==> src/rtl/dsp_pkg.sv <==
// Shared definitions for the DSP48E2 wrapper operand stages: port field
// widths, the packed operand layout and the skid buffer state encoding.
package dsp_pkg;

  localparam int DSP_A_W      = 30;
  localparam int DSP_B_W      = 18;
  localparam int DSP_C_W      = 48;
  localparam int DSP_AB_SPLIT = 18;

  typedef struct packed {
    logic [DSP_A_W-1:0] a;
    logic [DSP_B_W-1:0] b;
    logic [DSP_C_W-1:0] c;
  } dsp_operand_t;

  typedef enum logic [1:0] {
    EMPTY = 2'd0,
    ONE   = 2'd1,
    FULL  = 2'd2
  } skid_state_t;

endpackage

==> src/rtl/dsp_operand_pack.sv <==
// Zero-extends a width-bit operand pair to 48 bits and splits b across the
// DSP A:B concatenation; a goes straight to C.
module dsp_operand_pack
  import dsp_pkg::*;
#(
  parameter int width = 48
) (
  input  logic [width-1:0] a,
  input  logic [width-1:0] b,
  output dsp_operand_t     operand
);

  logic [DSP_C_W-1:0] ext_b;

  // Unsigned casts zero-extend, which also covers width == 48 cleanly.
  assign ext_b     = DSP_C_W'(b);
  assign operand.a = ext_b[DSP_C_W-1:DSP_AB_SPLIT];
  assign operand.b = ext_b[DSP_AB_SPLIT-1:0];
  assign operand.c = DSP_C_W'(a);

endmodule

==> src/rtl/dsp_operand_skid.sv <==
// Two-entry skid buffer feeding pre-split operands to the DSP wrappers.
// Handshake: a pair moves when valid & ready are both high at a rising edge.
module dsp_operand_skid
  import dsp_pkg::*;
#(
  parameter int width = 48
) (
  input  logic               clock,
  input  logic               reset,
  input  logic               in_valid,
  output logic               in_ready,
  input  logic [width-1:0]   a,
  input  logic [width-1:0]   b,
  output logic               out_valid,
  input  logic               out_ready,
  output logic [DSP_A_W-1:0] dsp_a,
  output logic [DSP_B_W-1:0] dsp_b,
  output logic [DSP_C_W-1:0] dsp_c
);

  if (width < 1 || width > 48) begin : g_bad_width
    $error("[dsp_operand_skid] width:%d configuration not supported", width);
  end

  dsp_operand_t packed_in;
  dsp_operand_t main_q;
  dsp_operand_t skid_q;
  skid_state_t  state;
  skid_state_t  next_state;
  logic         accept;
  logic         take;
  logic         load_main_in;
  logic         load_main_skid;
  logic         load_skid;

  dsp_operand_pack #(.width(width)) u_pack (
    .a       (a),
    .b       (b),
    .operand (packed_in)
  );

  assign out_valid = (state != EMPTY);
  assign accept    = in_valid & in_ready;
  assign take      = out_valid & out_ready;

  always_comb begin
    next_state     = state;
    load_main_in   = 1'b0;
    load_main_skid = 1'b0;
    load_skid      = 1'b0;
    case (state)
      EMPTY: begin
        if (accept) begin
          next_state   = ONE;
          load_main_in = 1'b1;
        end
      end
      ONE: begin
        if (accept && !take) begin
          next_state = FULL;
          load_skid  = 1'b1;
        end else if (accept && take) begin
          load_main_in = 1'b1;
        end else if (take) begin
          next_state = EMPTY;
        end
      end
      FULL: begin
        if (take) begin
          next_state     = ONE;
          load_main_skid = 1'b1;
        end
      end
      default: next_state = EMPTY;
    endcase
  end

  // in_ready looks only at next_state, so there is no combinational path
  // from either handshake input to it.
  always_ff @(posedge clock or posedge reset) begin
    if (reset) begin
      state    <= EMPTY;
      in_ready <= 1'b0;
    end else begin
      state    <= next_state;
      in_ready <= (next_state != FULL);
    end
  end

  always_ff @(posedge clock or posedge reset) begin
    if (reset) begin
      main_q <= '0;
      skid_q <= '0;
    end else begin
      if (load_main_in) begin
        main_q <= packed_in;
      end else if (load_main_skid) begin
        main_q <= skid_q;
      end
      if (load_skid) begin
        skid_q <= packed_in;
      end
    end
  end

  assign dsp_a = main_q.a;
  assign dsp_b = main_q.b;
  assign dsp_c = main_q.c;

endmodule

==> config.mk <==
export PLATFORM = ihp-sg13g2
export DESIGN_NAME = dsp_operand_skid
export DESIGN_NICKNAME = d
export VERILOG_FILES = /design/src/rtl/dsp_pkg.sv /design/src/rtl/dsp_operand_pack.sv /design/src/rtl/dsp_operand_skid.sv
export SDC_FILE = /design/constraint.sdc
export NUM_CORES = 1
export LEC_CHECK = 0
export BUFFER_PORTS_ARGS = -buffer_cell sg13g2_buf_2
export CAP_MARGIN = 20
export CELL_PAD_IN_SITES_DETAIL_PLACEMENT = 0
export CELL_PAD_IN_SITES_GLOBAL_PLACEMENT = 2
export CORE_MARGIN = 18
export CORE_UTILIZATION = 37
export CTS_CLUSTER_SIZE = 6
export DETAILED_ROUTE_END_ITERATION = 16
export GPL_ROUTABILITY_DRIVEN = 0
export PLACE_DENSITY_LB_ADDON = 0.1
export SKIP_CTS_REPAIR_TIMING = 1
export SKIP_LAST_GASP = 1
export SYNTH_ARGS = -nofsm -noshare
export SYNTH_HDL_FRONTEND = slang
export SYNTH_HIERARCHICAL = 1
export SYNTH_SLANG_ARGS = --single-unit
export TNS_END_PERCENT = 1
==> constraint.sdc <==
create_clock -name clock -period 3.6 [get_ports clock]
set_input_delay 0.36 -clock clock [delete_from_list [all_inputs] [get_ports clock]]
set_output_delay 0.36 -clock clock [all_outputs]
set_load 0.02 [all_outputs]
# [Yosys cells after proc, flatten, opt, wreduce, memory -nomap -nowiden]
# Cells that the tools add are included.
[op_classes] reduce_logical=6 n_bitwise=2 n_eq_ne=3 mux=16
[ops] operator="96-bit two-way mux" n=2
[ops] operator="2-bit two-way mux" n=5
[ops] operator="1-bit two-way mux" n=7
[ops] operator="2-bit one-hot mux with 3 select lines" n=1
[ops] operator="2-bit nonzero test" n=2
[ops] operator="1-bit bitwise AND" n=2
[ops] operator="2-bit by 1-bit == test with 1-bit output, second input constant" n=1
[ops] operator="2-bit == test, second input constant" n=1
[ops] operator="1-bit logical AND" n=2
[ops] operator="2-bit logical NOT" n=1
[ops] operator="2-bit != test, second input constant" n=1
[ops] operator="1-bit one-hot mux with 2 select lines" n=1
[ops] operator="1-bit logical NOT" n=1
[totals] regBits=195 inputBits=100 elab_cells=35

# [Longest topological paths before layout]
# Gate-level depths: netlist of the first run.
[depth] depth_word=7 ltp_mapped=6 mapped_depth_nobuf=3

# [Hierarchy]
# The synthesis of the first run kept the hierarchy.
[modules_own_cells] mod="dsp_operand_skid" n_inst=1 cells_per_inst=532 area_per_inst_um2=15850.6 seq_area_each_um2=9552.8
[modules_own_cells] mod="dsp_operand_pack" n_inst=1 cells_per_inst=96 area_per_inst_um2=696.7 seq_area_each_um2=0.0

# [Worst setup path before layout of the first run]
# Ideal clock, no wire load.
[synth_path] kind="input to register" startpoint="input port in_valid" endpoint="register main_q, in the netlist dsp_c[0]" path_stages=6 path_slack_ns=2.478 t_arrival_ns=1.000 n_path_buf=3 setup_ns=0.122 required_time_ns=3.478 path_cell_list="nand3b_1 -> nor2_2 -> buf_8 -> buf_16 -> buf_16 -> mux2_1"
[synth_between] elab_chain_len=6 elab_cells_between_ends=9 cone_classes="mux (5); bitwise (1); reduce/logical (3)"
[synth_rtl] element="start, declared" line="dsp_operand_skid.sv:10" source="input logic in_valid,"
[synth_rtl] element="1-bit bitwise AND *" line="dsp_operand_skid.sv:43" source="assign accept = in_valid & in_ready;"
[synth_rtl] element="1-bit logical AND" line="dsp_operand_skid.sv:62" source="end else if (accept && take) begin"
[synth_rtl] element="1-bit two-way mux" line="dsp_operand_skid.sv:62"
[synth_rtl] element="1-bit two-way mux" line="dsp_operand_skid.sv:59" source="if (accept && !take) begin"
[synth_rtl] element="1-bit one-hot mux with 2 select lines *" line="dsp_operand_skid.sv:51" source="case (state)"
[synth_rtl] element="96-bit two-way mux / 2-bit nonzero test (equally long branches)"
[synth_rtl] element="end signal, assigned" line="dsp_operand_skid.sv:96" source="main_q <= packed_in;"
[synth_rtl] element="end signal, assigned" line="dsp_operand_skid.sv:98" source="main_q <= skid_q;"
[synth_rtl] element="end, declared" line="dsp_operand_skid.sv:26" source="dsp_operand_t main_q;"
# Mark *: on every way between the ends. The rest lies on a longest branch, timed or not.
# A chain may end at the register's enable or synchronous reset.

# [Worst setup path after layout of the first run]
[layout_path] startpoint="register state[1]" endpoint="register skid_q[17] (netlist bit)"
[layout_between] elab_chain_len=6 elab_cells_between_ends=7 cone_classes="eq/ne (1); mux (2); bitwise (1); reduce/logical (3)"
[layout_rtl] element="start, declared" line="dsp_operand_skid.sv:28" source="skid_state_t state;"
[layout_rtl] element="start signal, assigned" line="dsp_operand_skid.sv:85" source="state <= next_state;"
[layout_rtl] element="2-bit nonzero test" line="dsp_operand_skid.sv:42" source="assign out_valid = (state != EMPTY);"
[layout_rtl] element="1-bit bitwise AND" line="dsp_operand_skid.sv:44" source="assign take = out_valid & out_ready;"
[layout_rtl] element="1-bit logical NOT" line="dsp_operand_skid.sv:59"
[layout_rtl] element="1-bit logical AND" line="dsp_operand_skid.sv:59"
[layout_rtl] element="1-bit two-way mux" line="dsp_operand_skid.sv:59"
[layout_rtl] element="1-bit two-way mux *" line="dsp_operand_skid.sv:51"
[layout_rtl] element="end signal, assigned" line="dsp_operand_skid.sv:101" source="skid_q <= packed_in;"
[layout_rtl] element="end, declared" line="dsp_operand_skid.sv:27" source="dsp_operand_t skid_q;"
# Marks and branches as above.

==> results_dict.tcl, run 1 <==
set metrics [dict create \
    status "finished, violations left" \
    violations "fanout limit" \
    dieArea_sq_um 61200 \
    setup_viol 0 \
    maxCapViolCount 0 \
    synth_cell_types 18 \
    clk_pin_slew_ps 30 \
    drv_slew 0 \
    arrival_ps 1990 \
    num-fill-cells 2518 \
    post-route-period-util 0.484 \
    hp-class "input port to register" \
    cp-start-kind "register" \
    path_buf_inv 3 \
    dr_wl_metal4_um 52 \
    die_height_um 247 \
    yosysSeqAreaShare 0.577 \
    grt_overflow_total 0 \
    tightest_slew_ps 265 \
    critPathCaptureType "register" \
    hold_start "b[28]" \
    yosys_register_bits 195 \
    critical_path.startpoint "state[1]" \
    syn_inst 628 \
    io_buffers 197 \
    netlist_area_sq_um 16500 \
    viasPerCell 6.11 \
    yosys-top-cells-area "dfrbpq_1 58%, mux2_1 31%, buf_1 4.2%" \
    p_leak_nw 1710 \
    drv_fanout 1 \
    drc 0 \
    crit_type "register to register" \
    drive_gt1_frac 0.311 \
    vias 5045 \
    cp_slowest_stage_delay_ps 270 \
    cp_slowest_cell "buf_1" \
    setup-tns-final_ps 0 \
    grt_pass1_vias 6010 \
    avgSynthCellArea_sq_um 26.3 \
    drt_iter0_drc 156 \
    clock_skew_ps 5.74 \
    ir_drop_uv 3130 \
    syn-num-nets 728 \
    grt_pass1_wl_mm 46.3 \
    rows 55 \
    placed_area_sq_um 17300 \
    critPathRequiredTime_ps 3850 \
    finalCriticalPeriod_ps 1740 \
    wl_metal2_mm 15.9 \
    drt-total-wl_mm 30.4 \
    antenna_found_initial 0 \
    numCtsBuffers 49 \
    cts.sinks 195 \
    num_antenna_cells 0 \
    wl_per_cell_um 36.8 \
    synth_top_cell_by_area "dfrbpq_1" \
    clockBufferDepth 3 \
    area_growth_pct 13.8 \
    path_delay_family "buffers and inverters" \
    slew_headroom 0.894 \
    path_cells "nand3b_1 -> nor2b_2 -> buf_1 -> buf_1 -> buf_1 -> mux2_1" \
    crit_top_cell "buf_1" \
    r2r-start "state[1]" \
    start_util 0.377 \
    core-area_sq_um 43900 \
    yosys_warnings 4 \
    cp_max_fo 8 \
    fmax_mhz 574 \
    tap_cells 0 \
    final_cell_area_sq_um 18800 \
    rsz0062_at_grt "no" \
    wl_metal3_mm 14.4 \
    clk_latency_ps 370 \
    cts_root_buf "buf_8" \
    die_x_um 247 \
    p_per_area_nw_per_um2 478 \
    synth_top_area_share 0.577 \
    grt.total_usage 0.0666 \
    dp_hpwl_mm 23.8 \
    postRouteAntennaNets 0 \
    num_io_pins 198 \
    grt_max_degree 17 \
    cts_tree "built" \
    hold_viol_final 0 \
    dr.pass1.iters 4 \
    htreeDepth 5 \
    nNetsFinal 925 \
]
final cells by class:
class	instances	area (sq um)	area share
multi-input combinational	302	5390	0.286
timing repair buffer	275	2350	0.125
inverter	2	12.7	0.000675
clock inverter	3	16.3	0.000867
sequential	195	9550	0.507
clock buffer	49	1500	0.0799
synthesized netlist by cell type:
master	instances
dfrbpq_1	195
nand2_1	2
buf_16	8
nor2_2	1
or2_2	1
buf_4	6
a21oi_1	1
inv_1	2
nor3_1	1
nor2b_2	2
nand3b_1	2
buf_1	96
or2_1	1
a21o_1	1
buf_8	19
nor2_1	1
mux2_1	283
mux2_2	6
routing by layer:
metal   track usage  part of all wire
Metal5            0                 0
Metal4            0            0.0017
Metal3        0.112              0.48
Metal2        0.159              0.52
state kept, by name, summed over array words and instances, names as in the netlist:
register and cells:
dsp_b 18, dsp_c 48, in_ready 1, dsp_a 30, state 2, skid_q 96
per-stage QoR:
step	instances	setup slack (ps)	util	hold WS, ps	power [mW]
2_1_floorplan	628	1350	-	299	6.45
3_3_place_gp	774	1660	0.394	308	7.04
3_5_place_dp	774	1620	0.394	309	7.08
4_1_cts	826	1790	0.429	154	9.10
5_1_grt	826	1680	0.429	155	9.41
6_report	826	1860	0.429	184	8.99
kinds of logic (layout without fill, tap and decap cells):
kind of cell           Yosys count  count (layout)  share of synthesized area
muxes                          289             289                      0.318
DFF                            195             195                      0.577
buffers and inverters          131             329                     0.0970
and+or+nand+nor                 11              11                    0.00680
AOI/OAI and AO/OA                2               2                    0.00132
placed cells by master, fill, tap and decap left out, types with 2 or more instances in the layout:
| cell | n |
|---|---|
| mux2_1 | 283 |
| buf_8 | 33 |
| nor2b_2 | 2 |
| nand3b_1 | 2 |
| mux2_2 | 6 |
| nand2_1 | 2 |
| dfrbpq_1 | 195 |
| buf_1 | 78 |
| buf_16 | 16 |
| buf_2 | 197 |
| inv_1 | 4 |
report_power, final:
part / internal (mW) / switching, mW
logic: 1.30 / 0.919
registers: 4.40 / 0.391
clock network: 1.32 / 0.658
final timing paths:
path	slack (ps)	cells after the start	to
max	1860	6	skid_q[17]
min	180	2	skid_q[76]
max reg2reg	1860	6	skid_q[17]
min reg2reg	320	1	skid_q[0]
max in group asynchronous	2320	6	skid_q[50]
min in group asynchronous	260	2	dsp_c[38]
(Power assumes the default switching activity.)
==> run 2: changes to the inputs <==
Settings changed: ABC_AREA set to 1, CORE_UTILIZATION 37 to 33.
Clock period 3.6 ns to 1.59 ns, I/O delays scaled along.
==> results_dict.tcl, run 2 <==
set metrics [dict create \
    p_sw_mw 4.79 \
    crit_type "register to register" \
    ir_drop_uv 18200 \
    rows 61 \
    maxCapViolCount 0 \
    final_common_cell "buf_2" \
    fin_ws_ps 289 \
    yosys-top-cells-area "dfrbpq_1 53%, nand3_1 9.8%, nand2_1 7.9%" \
    grt_overflow_total 0 \
    core-area_sq_um 53700 \
    critPathRequiredTime_ps 1840 \
    clock_skew_ps 4.74 \
    clk_pin_slew_ps 30 \
    clockBufferDepth 3 \
    use_metal2 0.168 \
    drv_fanout 1 \
    yosys_warnings 4 \
    die_height_um 270 \
    yosysSeqAreaShare 0.531 \
    num-fill-cells 3453 \
    p_per_area_nw_per_um2 865 \
    regArea_sq_um 9550 \
    p_sw_frac 0.249 \
    power.share.clock 0.238 \
    dr.pass1.iters 4 \
    htreeDepth 5 \
    syn_inst 1166 \
    cp_max_fo 8 \
    drive_gt1_frac 0.192 \
    cts_root_buf "buf_8" \
    status "finished, violations left" \
    largest_register "skid_q" \
    synth-main-ff-cell "dfrbpq_1" \
    drt_iter0_drc 306 \
    hold_viol_final 0 \
    synth_cell_types 19 \
    cts_tree "built" \
    arrival_ps 1550 \
    numCtsBuffers 49 \
    final_util 0.413 \
    tightest_slew_ps 255 \
    num_antenna_cells 0 \
    placed_area_sq_um 19200 \
    clk_latency_ps 370 \
    io_buffers 197 \
    netlist_area_sq_um 18000 \
    finalNonFillerCells 1494 \
    p_leak_nw 2090 \
    p_int_mw 14.4 \
    slew_headroom 0.898 \
    whs_ps 11.2 \
    synth_top_cell_by_area "dfrbpq_1" \
    vias 8191 \
    yosys_register_bits 195 \
    start_util 0.335 \
    place_ws_ps 258 \
    tap_cells 0 \
    dp.cells 1353 \
    cp-start-kind "register" \
    grt_pass1_wl_mm 62.3 \
    use_metal3 0.131 \
    fmax_mhz 768 \
    dp_hpwl_mm 31.8 \
    rsz0062_at_grt "no" \
    cts.sinks 195 \
    p_seq_frac 0.547 \
    post-route-period-util 0.818 \
    syn-num-nets 1266 \
    drt-total-wl_mm 41.3 \
    num_io_pins 198 \
    setup-tns-final_ps 0 \
    nNetsFinal 1593 \
    grtUsagemetal4 0 \
    grt.total_usage 0.0738 \
    avgSynthCellArea_sq_um 15.4 \
    layout_common_cells "214 x buf_2, 195 x nand2_1, 195 x nand3_1, 195 x dfrbpq_1, 150 x buf_1" \
    power_mw 19.2 \
    top_usage_layer "Metal2" \
    grt_pass1_vias 8927 \
    finalCriticalPeriod_ps 1300 \
    setup_viol 0 \
    critPathCaptureType "register" \
    die_x_um 270 \
    hp-class "input port to register" \
    grt_max_degree 17 \
    drc 0 \
    synth_top_area_share 0.531 \
    final_cell_area_sq_um 22200 \
    violations "fanout limit" \
    multiInputGateArea_sq_um 5940 \
    antenna_found_initial 0 \
    drv_slew 0 \
    area_growth_pct 23.2 \
    viasPerCell 5.48 \
    combPwrFrac 0.214 \
    postRouteAntennaNets 0 \
    wl_per_cell_um 27.6 \
    dieArea_sq_um 72600 \
    largest_reg_flops 96 \
    ys_top_cells_by_count "195 x dfrbpq_1, 195 x nand2_1, 195 x nand3_1" \
]
[run 2: worst paths after layout]
| check | from | endpoint | slack (ps) | cells after the start |
|---|---|---|---|---|
| hold reg to reg | skid_q[3] | skid_q[3] | 290 | 2 |
| min in group asynchronous | reset | dsp_c[35] | 150 | 3 |
| max in group asynchronous | reset | skid_q[51] | 990 | 4 |
| setup / recovery | state[0] | dsp_c[39] | 290 | 8 |
| setup reg to reg | state[0] | dsp_c[39] | 290 | 8 |
| hold / removal | b[35] | skid_q[83] | 10 | 3 |
[run 2: final cells by class]
cell class / instances / share of cell area
Sequential cell: 195 / 0.431
Multi-Input combinational cell: 686 / 0.268
Timing Repair Buffer: 459 / 0.207
Clock buffer: 49 / 0.0678
Inverter: 102 / 0.0257
Clock inverter: 3 / 0.000736
[run 2: kinds of logic after synthesis]
family | Yosys count | share of synthesized area
buf+inv | 285 | 0.139
compound gates | 97 | 0.0489
flops | 195 | 0.531
simple gates | 589 | 0.281
[run 2: power groups by stage]
stage | clock network [mW] | registers (mW) | logic, mW
after global routing | 4.87 | 10.7 | 4.62
after global placement | 0 | 10.6 | 4.02
final | 4.57 | 10.5 | 4.11
after floorplan | 0 | 11.0 | 2.09
after detailed placement | 0 | 10.6 | 4.06
after CTS | 4.66 | 10.5 | 4.08
[run 2: per-layer routing]
metal / wire length, um / up-vias
Metal5: 0 / -
Metal2: 21500 / 3663
Metal4: 191 / 0
Metal3: 19600 / 31
Metal1: - / 4497
[run 2: worst max-delay path, stage by stage, from the launching register on]
cell and delay [ps]:
dfrbpq_1 210, inv_2 40, nor2_2 120, buf_1 210, buf_1 170, buf_1 230, nor3_1 90, nor2b_1 70
nand2_1 50
==> run 3: changes to the inputs <==
Clock period 1.59 ns to 1.1 ns, I/O delays scaled along.
==> results_dict.tcl, run 3 (synthesized netlist as in run 2, its figures left out) <==
set metrics [dict create \
    setup-tns-final_ps 0 \
    drv_slew 0 \
    r2r_cells 9 \
    ir_drop_uv 27200 \
    rows 61 \
    grt_pass1_vias 8955 \
    setup_viol 0 \
    r2r-start "state[0]" \
    slew_headroom 0.901 \
    cts_tree "built" \
    dp.cells 1374 \
    cp_max_fo 8 \
    layout_common_cells "251 x buf_2, 195 x nand3_1, 194 x dfrbpq_1" \
    grt_overflow_total 0 \
    r2r_end "dsp_c[34]" \
    r2r_slack_ps 20 \
    clk_pin_slew_ps 30 \
    top_layer "Metal4" \
    fmax_mhz 930 \
    drive_gt1_frac 0.241 \
    cts.sinks 195 \
    dr_wl_metal4_um 205 \
    grt_max_degree 17 \
    finalCriticalPeriod_ps 1080 \
    tap_cells 0 \
    clk_latency_ps 370 \
    critPathRequiredTime_ps 1350 \
    clockBufferDepth 3 \
    drt_iter0_drc 295 \
    p_leak_nw 2060 \
    critical_path.startpoint "state[0]" \
    hold_depth 4 \
    antenna_found_initial 0 \
    power_mw 28.1 \
    grt.total_usage 0.0744 \
    drt-total-wl_mm 41.8 \
    crit_type "register to register" \
    nNetsFinal 1627 \
    htreeDepth 5 \
    postRouteAntennaNets 0 \
    area_growth_pct 27.9 \
    drc 0 \
    grt_pass1_wl_mm 62.7 \
    finalNonFillerCells 1528 \
    hold_viol_final 0 \
    drv_fanout 1 \
    numCtsBuffers 49 \
    arrival_ps 1330 \
    vias 8276 \
    hold_start "in_valid" \
    dieArea_sq_um 72600 \
    place_ws_ps -119 \
    final_common_cell "buf_2" \
    viasPerCell 5.42 \
    clock_skew_ps 5.19 \
    die_height_um 270 \
    num-fill-cells 3405 \
    hp-class "input port to register" \
    wl_metal2_mm 21.8 \
    wl_per_cell_um 27.3 \
    min_to "state[0]" \
    largest_register "skid_q" \
    core-area_sq_um 53700 \
    post-route-period-util 0.978 \
    dp_hpwl_mm 32.2 \
    io_buffers 197 \
    num_io_pins 198 \
    largest_reg_flops 96 \
    die_x_um 270 \
    status "finished, violations left" \
    fin_ws_ps 24.4 \
    maxCapViolCount 0 \
    cp-start-kind "register" \
    num_antenna_cells 0 \
    final_util 0.429 \
    start_util 0.335 \
    wl_metal3_mm 19.8 \
    dr.pass1.iters 4 \
    cts_root_buf "buf_8" \
    violations "fanout limit" \
    p_per_area_nw_per_um2 1220 \
    critPathCaptureType "register" \
    tightest_slew_ps 248 \
    rsz0062_at_grt "yes" \
]
[run 3: report_power, final]
| group | internal [mW] | switching, mW | total (mW) |
|---|---|---|---|
| clock network | 4.33 | 2.25 | 6.58 |
| registers | 14.1 | 1.12 | 15.2 |
| logic | 2.77 | 3.59 | 6.35 |
[run 3: cell type report]
cell class              instances  area, sq um  area share
inverters                     102          577      0.0251
clock buffers                  49         1500      0.0653
clock inverters                 3         16.3    0.000709
repair buffers                493         5420       0.235
multi-input cells             686         5950       0.258
flip-flops and latches        195         9550       0.415
[run 3: worst max path at each step]
stage                 to  slack, ps  cells past startpoint
2_1_floorplan  dsp_c[29]        180                      8
3_3_place_gp   dsp_a[12]        -40                      7
3_5_place_dp   dsp_a[10]       -120                     10
4_1_cts        dsp_a[10]        -90                      8
5_1_grt        dsp_c[34]        -60                      9
6_report       dsp_c[34]         20                      9
[run 3: through the flow]
step	hold WS [ps]	instance area, sq um
after floorplan	248	18000
after global placement	277	19800
after detailed placement	281	19800
after CTS	-104	21300
after global routing	2.18	23000
final	19.5	23000
[run 3: routing by layer]
layer   vias to the layer above  track usage
Metal5                        -            0
Metal4                        0            0
Metal3                       29        0.131
Metal2                     3682        0.171
Metal1                     4565            -
[run 3: critical path: stages (launching register included)]
cell	delay, ps
dfrbpq_2	200
inv_2	40
nor2_2	120
buf_2	120
buf_8	90
buf_4	120
buf_1	100
nor3_1	50
nor2b_1	70
nand2_1	60
